$ cat config.mk
export PLATFORM = ihp-sg13g2
export DESIGN_NAME = interrupt_controller
export DESIGN_NICKNAME = d
export VERILOG_FILES = /design/src/rtl/argon_int_pkg.sv /design/src/rtl/int_priority_enc.sv /design/src/rtl/interrupt_controller.sv
export SDC_FILE = /design/constraint.sdc
export NUM_CORES = 1
export LEC_CHECK = 0
export ABC_AREA = 1
export CELL_PAD_IN_SITES_DETAIL_PLACEMENT = 1
export CELL_PAD_IN_SITES_GLOBAL_PLACEMENT = 2
export CORE_UTILIZATION = 40
export DETAILED_ROUTE_END_ITERATION = 6
export DONT_BUFFER_PORTS = 1
export HOLD_SLACK_MARGIN = 0.05
export PLACE_DENSITY_LB_ADDON = 0.1
export SETUP_SLACK_MARGIN = 0.02
export SYNTH_ARGS = -nofsm -noshare
export SYNTH_HDL_FRONTEND = slang
export SYNTH_SLANG_ARGS = --single-unit
$ cat constraint.sdc
create_clock -name i_clk -period 2 [get_ports i_clk]
set_clock_uncertainty 0.1 [all_clocks]
set_input_delay 0.1 -clock i_clk [delete_from_list [all_inputs] [get_ports i_clk]]
set_output_delay 0.1 -clock i_clk [all_outputs]
set_load 0.05 [all_outputs]
$ cat src/rtl/argon_int_pkg.sv
// Shared types and defaults for the argon interrupt controller.
package argon_int_pkg;

  localparam int N_SRC_DEFAULT = 8;
  localparam int VEC_W_DEFAULT = $clog2(N_SRC_DEFAULT);

  typedef enum logic [1:0] {
    IDLE,
    REQ,
    SERVICE
  } int_state_t;

  typedef logic [VEC_W_DEFAULT-1:0] int_vec_t;

endpackage

$ cat src/rtl/int_priority_enc.sv
// Combinational fixed-priority encoder: lowest set index wins.
module int_priority_enc #(
  parameter int N_SRC = 8,
  parameter int VEC_W = $clog2(N_SRC)
) (
  input  logic [N_SRC-1:0] req,
  output logic             valid,
  output logic [VEC_W-1:0] idx
);

  // Scanning from the top down lets the lowest index overwrite last.
  always_comb begin
    valid = 1'b0;
    idx   = '0;
    for (int k = N_SRC - 1; k >= 0; k--) begin
      if (req[k]) begin
        valid = 1'b1;
        idx   = VEC_W'(k);
      end
    end
  end

endmodule

$ cat src/rtl/interrupt_controller.sv
// Level-triggered interrupt controller with mask, fixed priority and
// a single non-nesting IDLE/REQ/SERVICE handshake with the CPU.
module interrupt_controller
  import argon_int_pkg::*;
#(
  parameter int N_SRC = N_SRC_DEFAULT,
  parameter int VEC_W = $clog2(N_SRC)
) (
  input  logic             i_clk,
  input  logic             i_rst_n,
  input  logic [N_SRC-1:0] i_trigger,
  input  logic             i_gie,
  input  logic             i_mask_we,
  input  logic [N_SRC-1:0] i_mask_wdata,
  input  logic             i_cpu_ack,
  input  logic             i_eoi,
  output logic             o_irq,
  output logic [VEC_W-1:0] o_vector,
  output logic [N_SRC-1:0] o_pending,
  output logic [N_SRC-1:0] o_mask,
  output logic             o_in_service
);

  int_state_t       state;
  int_state_t       state_next;
  logic [N_SRC-1:0] pending;
  logic [N_SRC-1:0] mask;
  logic [VEC_W-1:0] vector;
  logic [N_SRC-1:0] vec_onehot;
  logic [N_SRC-1:0] clr_bits;
  logic             vec_enabled;
  logic             sel_valid;
  logic [VEC_W-1:0] sel_idx;
  logic             load_vec;
  logic             ack_take;

  int_priority_enc #(
    .N_SRC (N_SRC),
    .VEC_W (VEC_W)
  ) u_prio (
    .req   (pending & mask),
    .valid (sel_valid),
    .idx   (sel_idx)
  );

  assign vec_onehot  = N_SRC'(1) << vector;
  assign vec_enabled = |(mask & vec_onehot);
  assign clr_bits    = ack_take ? vec_onehot : '0;

  always_comb begin
    state_next = state;
    load_vec   = 1'b0;
    ack_take   = 1'b0;
    case (state)
      IDLE: begin
        if (i_gie && sel_valid) begin
          state_next = REQ;
          load_vec   = 1'b1;
        end
      end
      REQ: begin
        // Withdrawal beats acknowledge so a dropped source is never serviced.
        if (!i_gie || !vec_enabled) begin
          state_next = IDLE;
        end else if (i_cpu_ack) begin
          state_next = SERVICE;
          ack_take   = 1'b1;
        end
      end
      SERVICE: begin
        if (i_eoi) begin
          state_next = IDLE;
        end
      end
      default: state_next = IDLE;
    endcase
  end

  always_ff @(posedge i_clk or negedge i_rst_n) begin
    if (!i_rst_n) begin
      state <= IDLE;
    end else begin
      state <= state_next;
    end
  end

  // A new trigger is OR-ed in after the ack clear, so a same-cycle retrigger survives.
  always_ff @(posedge i_clk or negedge i_rst_n) begin
    if (!i_rst_n) begin
      pending <= '0;
      mask    <= '0;
      vector  <= '0;
    end else begin
      pending <= (pending & ~clr_bits) | (i_trigger & mask);
      if (i_mask_we) begin
        mask <= i_mask_wdata;
      end
      if (load_vec) begin
        vector <= sel_idx;
      end
    end
  end

  assign o_irq        = (state == REQ);
  assign o_in_service = (state == SERVICE);
  assign o_vector     = vector;
  assign o_pending    = pending;
  assign o_mask       = mask;

endmodule

==> results of run 1 <==
-- power by group through the flow --
stage                     sequential (mW)  clock (mW)  combinational [mW]
after CTS                           0.733       0.202               0.278
final                               0.731       0.197               0.280
after global placement              0.739           0               0.226
after global routing                0.739       0.222               0.312
after detailed placement            0.740           0               0.235
after floorplan                     0.731           0               0.193
-- state kept, by name, summed over array words and instances, names as in the netlist --
name / count
o_mask: 8
o_pending: 8
o_vector: 3
state: 2
-- layer usage --
metal	track usage [%]	wire length, um
Metal2	15.8	2800
Metal3	9.17	2210
Metal4	0	54
Metal5	0	0
-- critical path, cell delays in order, from the launching register on --
cell and delay [ns]:
dfrbpq_1 0.38, buf_1 0.22, nor2_2 0.07, nand2_1 0.05, nand2_1 0.07, nor2_1 0.08
nand2_2 0.09, buf_1 0.14, nand2_1 0.08, o21ai_1 0.06, dlygate4sd3_1 0.39
-- kinds of logic after synthesis --
group,after synthesis,share of synthesized area [%]
and+or+nand+nor,85,33.2
DFF,21,48.3
muxes,5,4.26
buffers and inverters,19,7.91
AOI/OAI and AO/OA,15,6.38
-- layout make-up --
class | count | area, um2 | area share [%]
Sequential cell | 21 | 1030 | 39.7
Multi-Input combinational cell | 105 | 934 | 36.1
Timing Repair Buffer | 33 | 439 | 16.9
Inverter | 14 | 99.8 | 3.85
Clock buffer | 5 | 72.6 | 2.80
Clock inverter | 3 | 16.3 | 0.630
-- repair_timing --
item	4_1_cts	5_1_grt
setup buffers	0	0
hold buffers	22	0
endpoints found under the hold margin	40	0
-- worst max path at each step --
stage / start / to / slack (ns) / cells past startpoint
6_report: o_vector[2] / state[0] / 0.16 / 10
3_5_place_dp: o_vector[2] / o_pending[0] / 0.53 / 9
3_3_place_gp: o_vector[1] / o_pending[7] / 0.59 / 10
4_1_cts: o_vector[1] / state[0] / 0.18 / 10
2_1_floorplan: state[0] / o_pending[0] / 0.71 / 7
5_1_grt: o_vector[1] / state[0] / 0.04 / 10
-- metrics by stage --
stage	setup WS, ns	util (%)
after floorplan	0.714	-
after global placement	0.586	42.7
after detailed placement	0.531	42.7
after CTS	0.177	51.8
after global routing	0.0377	52.5
final	0.163	52.5
-- cell usage in the layout, fill, tap and decap left out, drive strengths merged --
cell	netlist	final
dlygate4sd3	0	22
nor2b	1	1
a21oi	2	2
nand3b	1	1
nor2	10	10
buf	5	16
nand4	9	9
mux2	5	5
and2	1	1
nand3	5	5
nand2b	2	2
nor3	6	6
nand2	50	50
inv	14	17
dfrbpq	21	21
o21ai	13	13
==> summary.md, run 1 <==
| Metric | Value |
|---|---|
| Status | `finished, final reports clean` |
| Syn Std Cell Area | `2130 um2` |
| CP Data Required Time | `a little under 2 ns` |
| Chip Width | `108 um` |
| Yosys warns | `1` |
| Worst-margin pin slew | `0.467 ns` |
| Yosys top cell area share | `between 40% and 50%` |
| Clock transition at path regs | `roughly 0.040 ns` |
| Antenna-violating nets left | `0` |
| Worst Path Arrival | `1.81 ns` |
| Hold path startpoint | `i_gie` |
| Worst skew pair latency | `around 0.19 ns` |
| Lkg Pwr | `148 nW` |
| Largest cells by area after synthesis | `dfrbpq_1, nand2_1, o21ai_1` |
| Clock Sinks | `21` |
| DP Cell Count | `about 150` |
| Max-fanout violation count | `0` |
| Root buffer cell | `buf_4` |
| Congestion Overflow GR | `0` |
| # setup viols final | `0` |
| Net Sw Frac | `between 30% and 40%` |
| Count leader, synth | `nand2_1` |
| Top Ports | `43` |
| RR Endpoint | `state[0]` |
| Residual DRC | `0` |
| Final instance area | `2590 um2` |
| Hold Slack | `0.134 ns` |
| Num tapcells | `0` |
| 1st-iter DRT viols | `between 40 and 50` |
| Worst reg2reg startpoint | `o_vector[2]` |
| Placer Congestion | `roughly 0.52` |
| Top_reg_cell synth | `dfrbpq_1` |
| Total power | `approximately 1.2 mW` |
| Initial antenna violation count | `0` |
| Post-CTS sizing | `0` |
| Total track usage | `roughly 6.0%` |
| Max_slew headroom | `between 80 and 90%` |
| Comb pwr share | `~23%` |
| Reg2Reg Depth | `10` |
| Worst IR Drop VDD | `3.63 mV` |
| ANT cells | `0` |
| CP endpoint kind | `flip-flop` |
| Syn avg cell area | `approximately 15 um2` |
| Min Tclk post-route | `about 1.8 ns` |
| Clk pwr share | `16.3%` |
| Crit path launch type | `flip-flop` |
| #FFs+latches synth | `21` |
| Final setup TNS | `0 ns` |
| DR vias | `~1100` |
| H-tree Lvls | `2` |
| Vias in the first global route | `1137` |
| CP max FO | `6` |
| Part of the cycle the worst path needs | `between 90% and 100%` |
| Maxcap violations | `0` |
| # port buffers | `0` |
| Hold WC Path Type | `primary input to flip-flop` |
| Sequential area share after synthesis | `about half` |
| Row count | `18` |
| CTS Buf Count | `5` |
| WL final | `between 5000 and 6000 um` |
| Drt first pass iters | `4` |
| Reg-to-reg slack, setup | `about 0.16 ns` |
| Nets | `202` |
| Area leader, netlist | `dfrbpq_1` |
| WL per Instance | `about 28 um` |
| Post-Layout Cell Count | `approximately 180` |
| Fmax | `544 MHz` |
| Starting Density | `43.2%` |
| Largest net degree at the start of global routing | `22` |
| Die area | `about 12000 um2` |
| DR vias/cell | `around 5.8` |
| RSZ-0062 raised after global routing | `false` |
| Internal power | `816 uW` |
| Syn-to-layout area delta | `21.5%` |
| Filler cells | `339` |
| Most frequent cells after synthesis | `nand2_1, dfrbpq_1, o21ai_1` |
| Psw | `392 uW` |
| Core area | `just under 5000 um2` |
| Crit Path Class | `flip-flop to flip-flop` |
| Die outline height | `108 um` |
| Placed cell area | `around 2100 um2` |
| Reg power frac | `roughly three fifths` |
| Share of cells above drive strength 1 | `approximately a tenth` |
| Clock tree from TritonCTS | `done` |
| Synthesized net count | `167` |
| CTS max path bufs | `2` |
| Cells after Synth | `between 100 and 150` |
| Global-route wire length before repair | `7730 um` |
| Pwr/cell area | `466 nW/um2` |
| Hold Fails Final Rpt | `0` |
| Detail Placement HPWL | `3640 um` |
| Hold Path End | `o_pending[4]` |
| Count of cell types in the netlist | `21` |
| Slew Viols, Final | `0` |
| Cell count of the worst hold path | `4` |
Power figures use the tool's default switching activity.
==> inputs of run 2 (changes only) <==
Settings changed: CORE_MARGIN set to 25.
==> run 2 against run 1 <==
  * Global-route usage shrank 1.2 points
  * Count of clock-buffer cells in the layout unchanged
  * Register-to-register slack improved by 0.05 ns
  * Non-clock buffer count shrank 1
  * Final area fell by 0.49%
  * Combinational power hardly changed
  * Core utilization is 0.26 points lower
  * Final cell count down 0.55%
  * Total power rose by 0.25%
  * Sequential power increased by 0.5%
  * Fmax increased by 2.7%
  * Critical path depth is the same
==> summary.md, run 2 (same netlist as run 1, synthesis figures left out) <==
| Metric | Value |
|---|---|
| Status | `finished, final reports clean (unchanged)` |
| Comb pwr share | `23.1% (was 23.2%)` |
| Reg2Reg Depth | `10 (unchanged)` |
| Worst Setup SP | `o_vector[1] (was o_vector[2])` |
| Part of the cycle the worst path needs | `89.4% (was 91.8%)` |
| Residual DRC | `0 (unchanged)` |
| Row count | `18 (unchanged)` |
| CP max FO | `7 (was 6)` |
| Die outline height | `123 um (was 108 um)` |
| WL final | `5370 um (was 5070 um)` |
| Core Util, Final | `52.3% (was 52.5%)` |
| Largest net degree at the start of global routing | `22 (unchanged)` |
| Psw | `394 uW (was 392 uW)` |
| Nets | `201 (was 202)` |
| ANT cells | `0 (unchanged)` |
| # setup viols final | `0 (unchanged)` |
| Max_slew headroom | `80.8% (was 81.4%)` |
| Initial antenna violation count | `0 (unchanged)` |
| DR vias | `1028 (was 1050)` |
| Starting Density | `43.2% (unchanged)` |
| Placer Congestion | `0.508 (was 0.524)` |
| Worst IR Drop VDD | `3.09 mV (was 3.63 mV)` |
| # port buffers | `0 (unchanged)` |
| Max-fanout violation count | `0 (unchanged)` |
| Antenna-violating nets left | `0 (unchanged)` |
| Crit-path leading delay family | `buffers and inverters (unchanged)` |
| Total track usage | `4.79% (was 6.02%)` |
| Pre-CTS setup slack | `0.504 ns (was 0.531 ns)` |
| Crit Path Class | `flip-flop to flip-flop (unchanged)` |
| Critical-path cell list | `buf_1 > nor2_1 > nand3_1 > nand2_1 > nor2_1 > nand2_2 > buf_1 > nand2_1 > o21ai_1 > dlygate4sd3_1 (was buf_1 > nor2_2 > nand2_1 > nand2_1 > nor2_1 > nand2_2 > buf_1 > nand2_1 > o21ai_1 > dlygate4sd3_1)` |
| RSZ-0062 raised after global routing | `false (unchanged)` |
| Placed cell area | `2110 um2 (unchanged)` |
| Maxcap violations | `0 (unchanged)` |
| Final setup TNS | `0 ns (unchanged)` |
| CTS Buf Count | `5 (unchanged)` |
| CP endpoint kind | `flip-flop (unchanged)` |
| Worst skew pair latency | `0.19 ns (about the same)` |
| Num tapcells | `0 (unchanged)` |
| Worst-margin pin slew | `0.482 ns (was 0.467 ns)` |
| Hold WC Path Type | `primary input to flip-flop (unchanged)` |
| RR Endpoint | `state[0] (unchanged)` |
| Internal power | `817 uW (was 816 uW)` |
| 1st-iter DRT viols | `62 (was 45)` |
| Clk pwr share | `16.2% (was 16.3%)` |
| Hold Fails Final Rpt | `0 (unchanged)` |
| Post-Layout Cell Count | `180 (was 181)` |
| Min Tclk post-route | `1.79 ns (was 1.84 ns)` |
| Clock tree from TritonCTS | `done (unchanged)` |
| CP Data Required Time | `1.97 ns (was 1.98 ns)` |
| Crit path launch type | `flip-flop (unchanged)` |
| Final instance area | `2580 um2 (was 2590 um2)` |
| Chip Width | `123 um (was 108 um)` |
| Core area | `4930 um2 (unchanged)` |
| Worst reg2reg startpoint | `o_vector[1] (was o_vector[2])` |
| Global-route wire length before repair | `7940 um (was 7730 um)` |
| DR vias/cell | `5.71 (was 5.80)` |
| Fmax | `559 MHz (was 544 MHz)` |
| Worst Setup Slack, final | `0.212 ns (was 0.163 ns)` |
| Hold Slack | `0.0584 ns (was 0.134 ns)` |
| Vias in the first global route | `1123 (was 1137)` |
| CP endpoint | `state[0] (unchanged)` |
| DP Cell Count | `146 (unchanged)` |
| Clock transition at path regs | `0.04 ns (about the same)` |
| Post-CTS setup buffers | `0 (unchanged)` |
| CTS max path bufs | `2 (unchanged)` |
| Congestion Overflow GR | `0 (unchanged)` |
| Total power | `1.21 mW (about the same)` |
| H-tree Lvls | `2 (unchanged)` |
| Worst Path Arrival | `1.76 ns (was 1.81 ns)` |
| Lkg Pwr | `147 nW (was 148 nW)` |
| Most frequent cells in the layout | `nand2_1, dlygate4sd3_1, dfrbpq_1, o21ai_1, buf_1 (unchanged)` |
| Pwr/cell area | `470 nW/um2 (was 466 nW/um2)` |
| Slowest stage cell, crit path | `dlygate4sd3_1 (unchanged)` |
| Detail Placement HPWL | `4090 um (was 3640 um)` |
| Reg power frac | `60.7% (was 60.5%)` |
| WL per Instance | `29.8 um (was 28.0 um)` |
| Most common cell after layout, fill and taps aside | `nand2_1 (unchanged)` |
| Net Sw Frac | `32.5% (was 32.4%)` |
| Clock Sinks | `21 (unchanged)` |
| Top Ports | `43 (unchanged)` |
| WP depth | `10 (unchanged)` |
| Slew Viols, Final | `0 (unchanged)` |
| Share of cells above drive strength 1 | `11.1% (was 9.94%)` |
| Max incr delay on CP | `0.41 ns (was 0.39 ns)` |
| Syn-to-layout area delta | `20.9% (was 21.5%)` |
| Buf+Inv Stages, Crit Path | `3 (unchanged)` |
| Root buffer cell | `buf_4 (unchanged)` |
| Reg-to-reg slack, setup | `0.21 ns (was 0.16 ns)` |
| Drt first pass iters | `4 (unchanged)` |
| Die area | `15100 um2 (was 11700 um2)` |
==> run 2: cell types whose count changed in the layout (fill, tap and decap cells not counted), sizes merged <==
cell         delta
dlygate4sd3     -1
==> run 2: how the worst min path moves through the flow <==
stage               from     endpoint  slack (ns)  cells past startpoint
3_3_place_gp   i_mask_we    o_mask[0]        0.09                      1
3_5_place_dp   i_cpu_ack     state[0]        0.09                      1
2_1_floorplan    i_rst_n    o_mask[0]         0.1                      0
4_1_cts            i_gie  o_vector[0]        0.05                      3
5_1_grt            i_gie  o_vector[1]        0.08                      4
6_report           i_gie  o_vector[0]        0.06                      3
==> run 2: repair_timing <==
item | CTS | global route
setup endpoints to repair | 0 | 1
hold buffers | 21 | 0
resized for setup | 0 | 2
endpoints found under the hold margin | 39 | 0
==> run 2: final cells by class <==
type / instances / area (um2)
fillers: 340 / 2350
flip-flops and latches: 21 / 1030
multi-input cells: 105 / 934
repair buffers: 32 / 423
inverters: 14 / 99.8
clock buffers: 5 / 72.6
clock inverters: 3 / 16.3
==> run 2: metal layers <==
layer	global-route usage, %	vias up	part of all wire (%)	routed length, um
Metal5	0	-	0	0
Metal4	0.148	0	1.7	93
Metal3	7.67	10	45	2390
Metal2	11.8	455	54	2890
Metal1	-	563	-	-
==> run 2: tightest hold or removal path: stages <==
cell and delay, ns:
nand3_1 0.08, nand2_1 0.07, nand2_1 0.04
==> run 2: power by group through the flow <==
stage | Clock, mW | Combinational (mW) | Sequential, mW
5_1_grt | 0.211 | 0.317 | 0.745
3_5_place_dp | 0 | 0.235 | 0.743
4_1_cts | 0.199 | 0.276 | 0.737
2_1_floorplan | 0 | 0.193 | 0.731
6_report | 0.196 | 0.280 | 0.735
3_3_place_gp | 0 | 0.228 | 0.740
==> inputs of run 3 (changes only) <==
Settings changed: ABC_AREA 1 to not set, CORE_UTILIZATION 40 to 42.
==> run 3 against run 2 <==
  * Worst setup slack better by 0.18 ns
  * Wire length down 1.4%
  * Final area up 1.9%
==> summary.md, run 3 <==
| Metric | Value |
|---|---|
| Total track usage | `5.10% (was 4.79%)` |
| Synthesized net count | `143 (was 167)` |
| Antenna-violating nets left | `0 (unchanged)` |
| Hold Path End | `state[1] (was o_vector[0])` |
| Lkg Pwr | `138 nW (was 147 nW)` |
| Area leader, netlist | `dfrbpq_1 (unchanged)` |
| ANT cells | `0 (unchanged)` |
| Clock transition at path regs | `0.05 ns (was 0.04 ns)` |
| WL final | `5300 um (was 5370 um)` |
| Hold path startpoint | `i_gie (unchanged)` |
| Clock tree from TritonCTS | `done (unchanged)` |
| Core area | `4770 um2 (was 4930 um2)` |
| Sequential area share after synthesis | `49.1% (was 48.3%)` |
| Pre-CTS setup slack | `0.409 ns (was 0.504 ns)` |
| Cells after Synth | `121 (was 145)` |
| CP max FO | `8 (was 7)` |
| Syn avg cell area | `17.3 um2 (was 14.7 um2)` |
| Reg-to-reg slack, setup | `0.39 ns (was 0.21 ns)` |
| Worst reg2reg startpoint | `o_vector[2] (was o_vector[1])` |
| Yosys warns | `1 (unchanged)` |
| Pwr/cell area | `499 nW/um2 (was 470 nW/um2)` |
| Starting Density | `43.9% (was 43.2%)` |
| Share of cells above drive strength 1 | `6.21% (was 11.1%)` |
| Global-route wire length before repair | `7840 um (was 7940 um)` |
| H-tree Lvls | `2 (unchanged)` |
| Congestion Overflow GR | `0 (unchanged)` |
| Vias in the first global route | `1089 (was 1123)` |
| Worst Path Arrival | `1.55 ns (was 1.76 ns)` |
| Part of the cycle the worst path needs | `80.6% (was 89.4%)` |
| Critical-path cell list | `buf_1 > nor2_1 > nand2_2 > nand4_1 > a22oi_1 (was buf_1 > nor2_1 > nand3_1 > nand2_1 > nor2_1 > nand2_2 > buf_1 > nand2_1 > o21ai_1 > dlygate4sd3_1)` |
| Slew Viols, Final | `0 (unchanged)` |
| Worst IR Drop VDD | `2.74 mV (was 3.09 mV)` |
| Final setup TNS | `0 ns (unchanged)` |
| CP Data Required Time | `1.94 ns (was 1.97 ns)` |
| Die outline height | `121 um (was 123 um)` |
| DR vias/cell | `6.21 (was 5.71)` |
| Residual DRC | `0 (unchanged)` |
| #FFs+latches synth | `21 (unchanged)` |
| Yosys top cell area share | `49.1% (was 48.3%)` |
| Min Tclk post-route | `1.61 ns (was 1.79 ns)` |
| Largest cells by area after synthesis | `dfrbpq_1, mux2_1, nand2_1 (was dfrbpq_1, nand2_1, o21ai_1)` |
| CTS Buf Count | `5 (unchanged)` |
| Placer Congestion | `0.512 (was 0.508)` |
| Chip Width | `121 um (was 123 um)` |
| Clock Sinks | `21 (unchanged)` |
| CP endpoint kind | `flip-flop (unchanged)` |
| Num tapcells | `0 (unchanged)` |
| Core Util, Final | `55.1% (was 52.3%)` |
| Top_reg_cell synth | `dfrbpq_1 (unchanged)` |
| Crit path launch type | `flip-flop (unchanged)` |
| Die area | `14600 um2 (was 15100 um2)` |
| Drt first pass iters | `3 (was 4)` |
| Count leader, synth | `dfrbpq_1 (was nand2_1)` |
| Status | `finished, final reports clean (unchanged)` |
| Most frequent cells after synthesis | `dfrbpq_1, nand2_1, a22oi_1, mux2_1, inv_1 (was nand2_1, dfrbpq_1, o21ai_1)` |
| DP Cell Count | `120 (was 146)` |
| Metal4 wire len | `14 um (was 93 um)` |
| Most common cell after layout, fill and taps aside | `dlygate4sd3_1 (was nand2_1)` |
| Hold Fails Final Rpt | `0 (unchanged)` |
| Placed cell area | `2040 um2 (was 2110 um2)` |
| Post-Layout Cell Count | `161 (was 180)` |
| # setup viols final | `0 (unchanged)` |
| Row count | `18 (unchanged)` |
| Final instance area | `2630 um2 (was 2580 um2)` |
| Cell count of the worst hold path | `3 (unchanged)` |
| DR vias | `1000 (was 1028)` |
| Crit Path Class | `flip-flop to flip-flop (unchanged)` |
| Maxcap violations | `0 (unchanged)` |
| Initial antenna violation count | `0 (unchanged)` |
| CTS max path bufs | `2 (unchanged)` |
| WL per Instance | `32.9 um (was 29.8 um)` |
| Count of cell types in the netlist | `25 (was 21)` |
| Max_slew headroom | `78.3% (was 80.8%)` |
| Syn-to-layout area delta | `25.4% (was 20.9%)` |
| Fmax | `620 MHz (was 559 MHz)` |
| RR Endpoint | `o_pending[6] (was state[0])` |
| Post-CTS setup buffers | `0 (unchanged)` |
| Metal2 wire length | `2830 um (was 2890 um)` |
| Top Ports | `43 (unchanged)` |
| Metal3 routed WL | `2450 um (was 2390 um)` |
| RSZ-0062 raised after global routing | `false (unchanged)` |
| # port buffers | `0 (unchanged)` |
| Worst-margin pin slew | `0.544 ns (was 0.482 ns)` |
| Worst skew pair latency | `0.19 ns (about the same)` |
| Root buffer cell | `buf_4 (unchanged)` |
| 1st-iter DRT viols | `61 (was 62)` |
| Hold WC Path Type | `primary input to flip-flop (unchanged)` |
| Max incr delay on CP | `0.44 ns (was 0.41 ns)` |
| Nets | `182 (was 201)` |
| Syn Std Cell Area | `2100 um2 (was 2130 um2)` |
| Most frequent cells in the layout | `dlygate4sd3_1, dfrbpq_1, nand2_1, inv_1 (was nand2_1, dlygate4sd3_1, dfrbpq_1, o21ai_1, buf_1)` |
| Largest net degree at the start of global routing | `22 (unchanged)` |
| Reg2Reg Depth | `5 (was 10)` |
| Worst Setup Slack, final | `0.388 ns (was 0.212 ns)` |
| Max-fanout violation count | `0 (unchanged)` |
| Slowest stage cell, crit path | `nand4_1 (was dlygate4sd3_1)` |
[run 3: report_power, final]
group	total, mW	internal (mW)	switching, mW
Clock	0.196	0.0967	0.0989
Sequential	0.752	0.629	0.123
Combinational	0.363	0.151	0.212
[run 3: per-stage QoR]
| step | power, mW | hold WS (ns) |
|---|---|---|
| 2_1_floorplan | 1.05 | 0.0970 |
| 3_3_place_gp | 1.07 | 0.109 |
| 3_5_place_dp | 1.07 | 0.109 |
| 4_1_cts | 1.32 | 0.130 |
| 5_1_grt | 1.38 | 0.173 |
| 6_report | 1.31 | 0.160 |
[run 3: layout make-up]
class | count | area (um2)
inverters | 11 | 59.9
clock inverters | 3 | 16.3
repair buffers | 37 | 532
flip-flops and latches | 21 | 1030
fillers | 313 | 2140
multi-input cells | 84 | 918
clock buffers | 5 | 72.6
[run 3: cells by family after synthesis]
| logic type | Yosys count | share of synthesized area [%] |
|---|---|---|
| AND/OR/NAND/NOR | 47 | 20.5 |
| AO/OA/AOI/OAI | 24 | 11.9 |
| flip-flops | 21 | 49.1 |
| buffers and inverters | 16 | 7.10 |
| multiplexers | 13 | 11.3 |
[run 3: how the worst max path moves through the flow]
stage,from,to,slack [ns],depth (start not counted)
2_1_floorplan,o_vector[2],o_pending[6],0.79,6
3_3_place_gp,o_vector[2],o_pending[6],0.46,5
3_5_place_dp,o_vector[2],o_pending[6],0.41,5
4_1_cts,o_vector[2],o_pending[6],0.41,5
5_1_grt,o_vector[2],o_pending[4],0.25,5
6_report,o_vector[2],o_pending[6],0.39,5
[run 3: worst max-delay path: cells and delay by family, from the launching register on]
kind,cells,cell delay [ns]
AOI/OAI and AO/OA,1,0.18
buffers and inverters,1,0.29
DFF,1,0.25
and+or+nand+nor,3,0.65
[run 3: per-layer routing]
layer | track usage [%] | up-vias | part of all wire [%]
Metal5 | 0 | - | 0
Metal2 | 12.5 | 466 | 53
Metal1 | - | 528 | -
Metal4 | 0 | 0 | 0.26
Metal3 | 8.37 | 6 | 46
[run 3: what timing repair did]
item,in CTS,in global routing
setup endpoints to repair,0,0
resized for setup,0,0
hold buffers,29,0
hold endpoints to repair,40,0
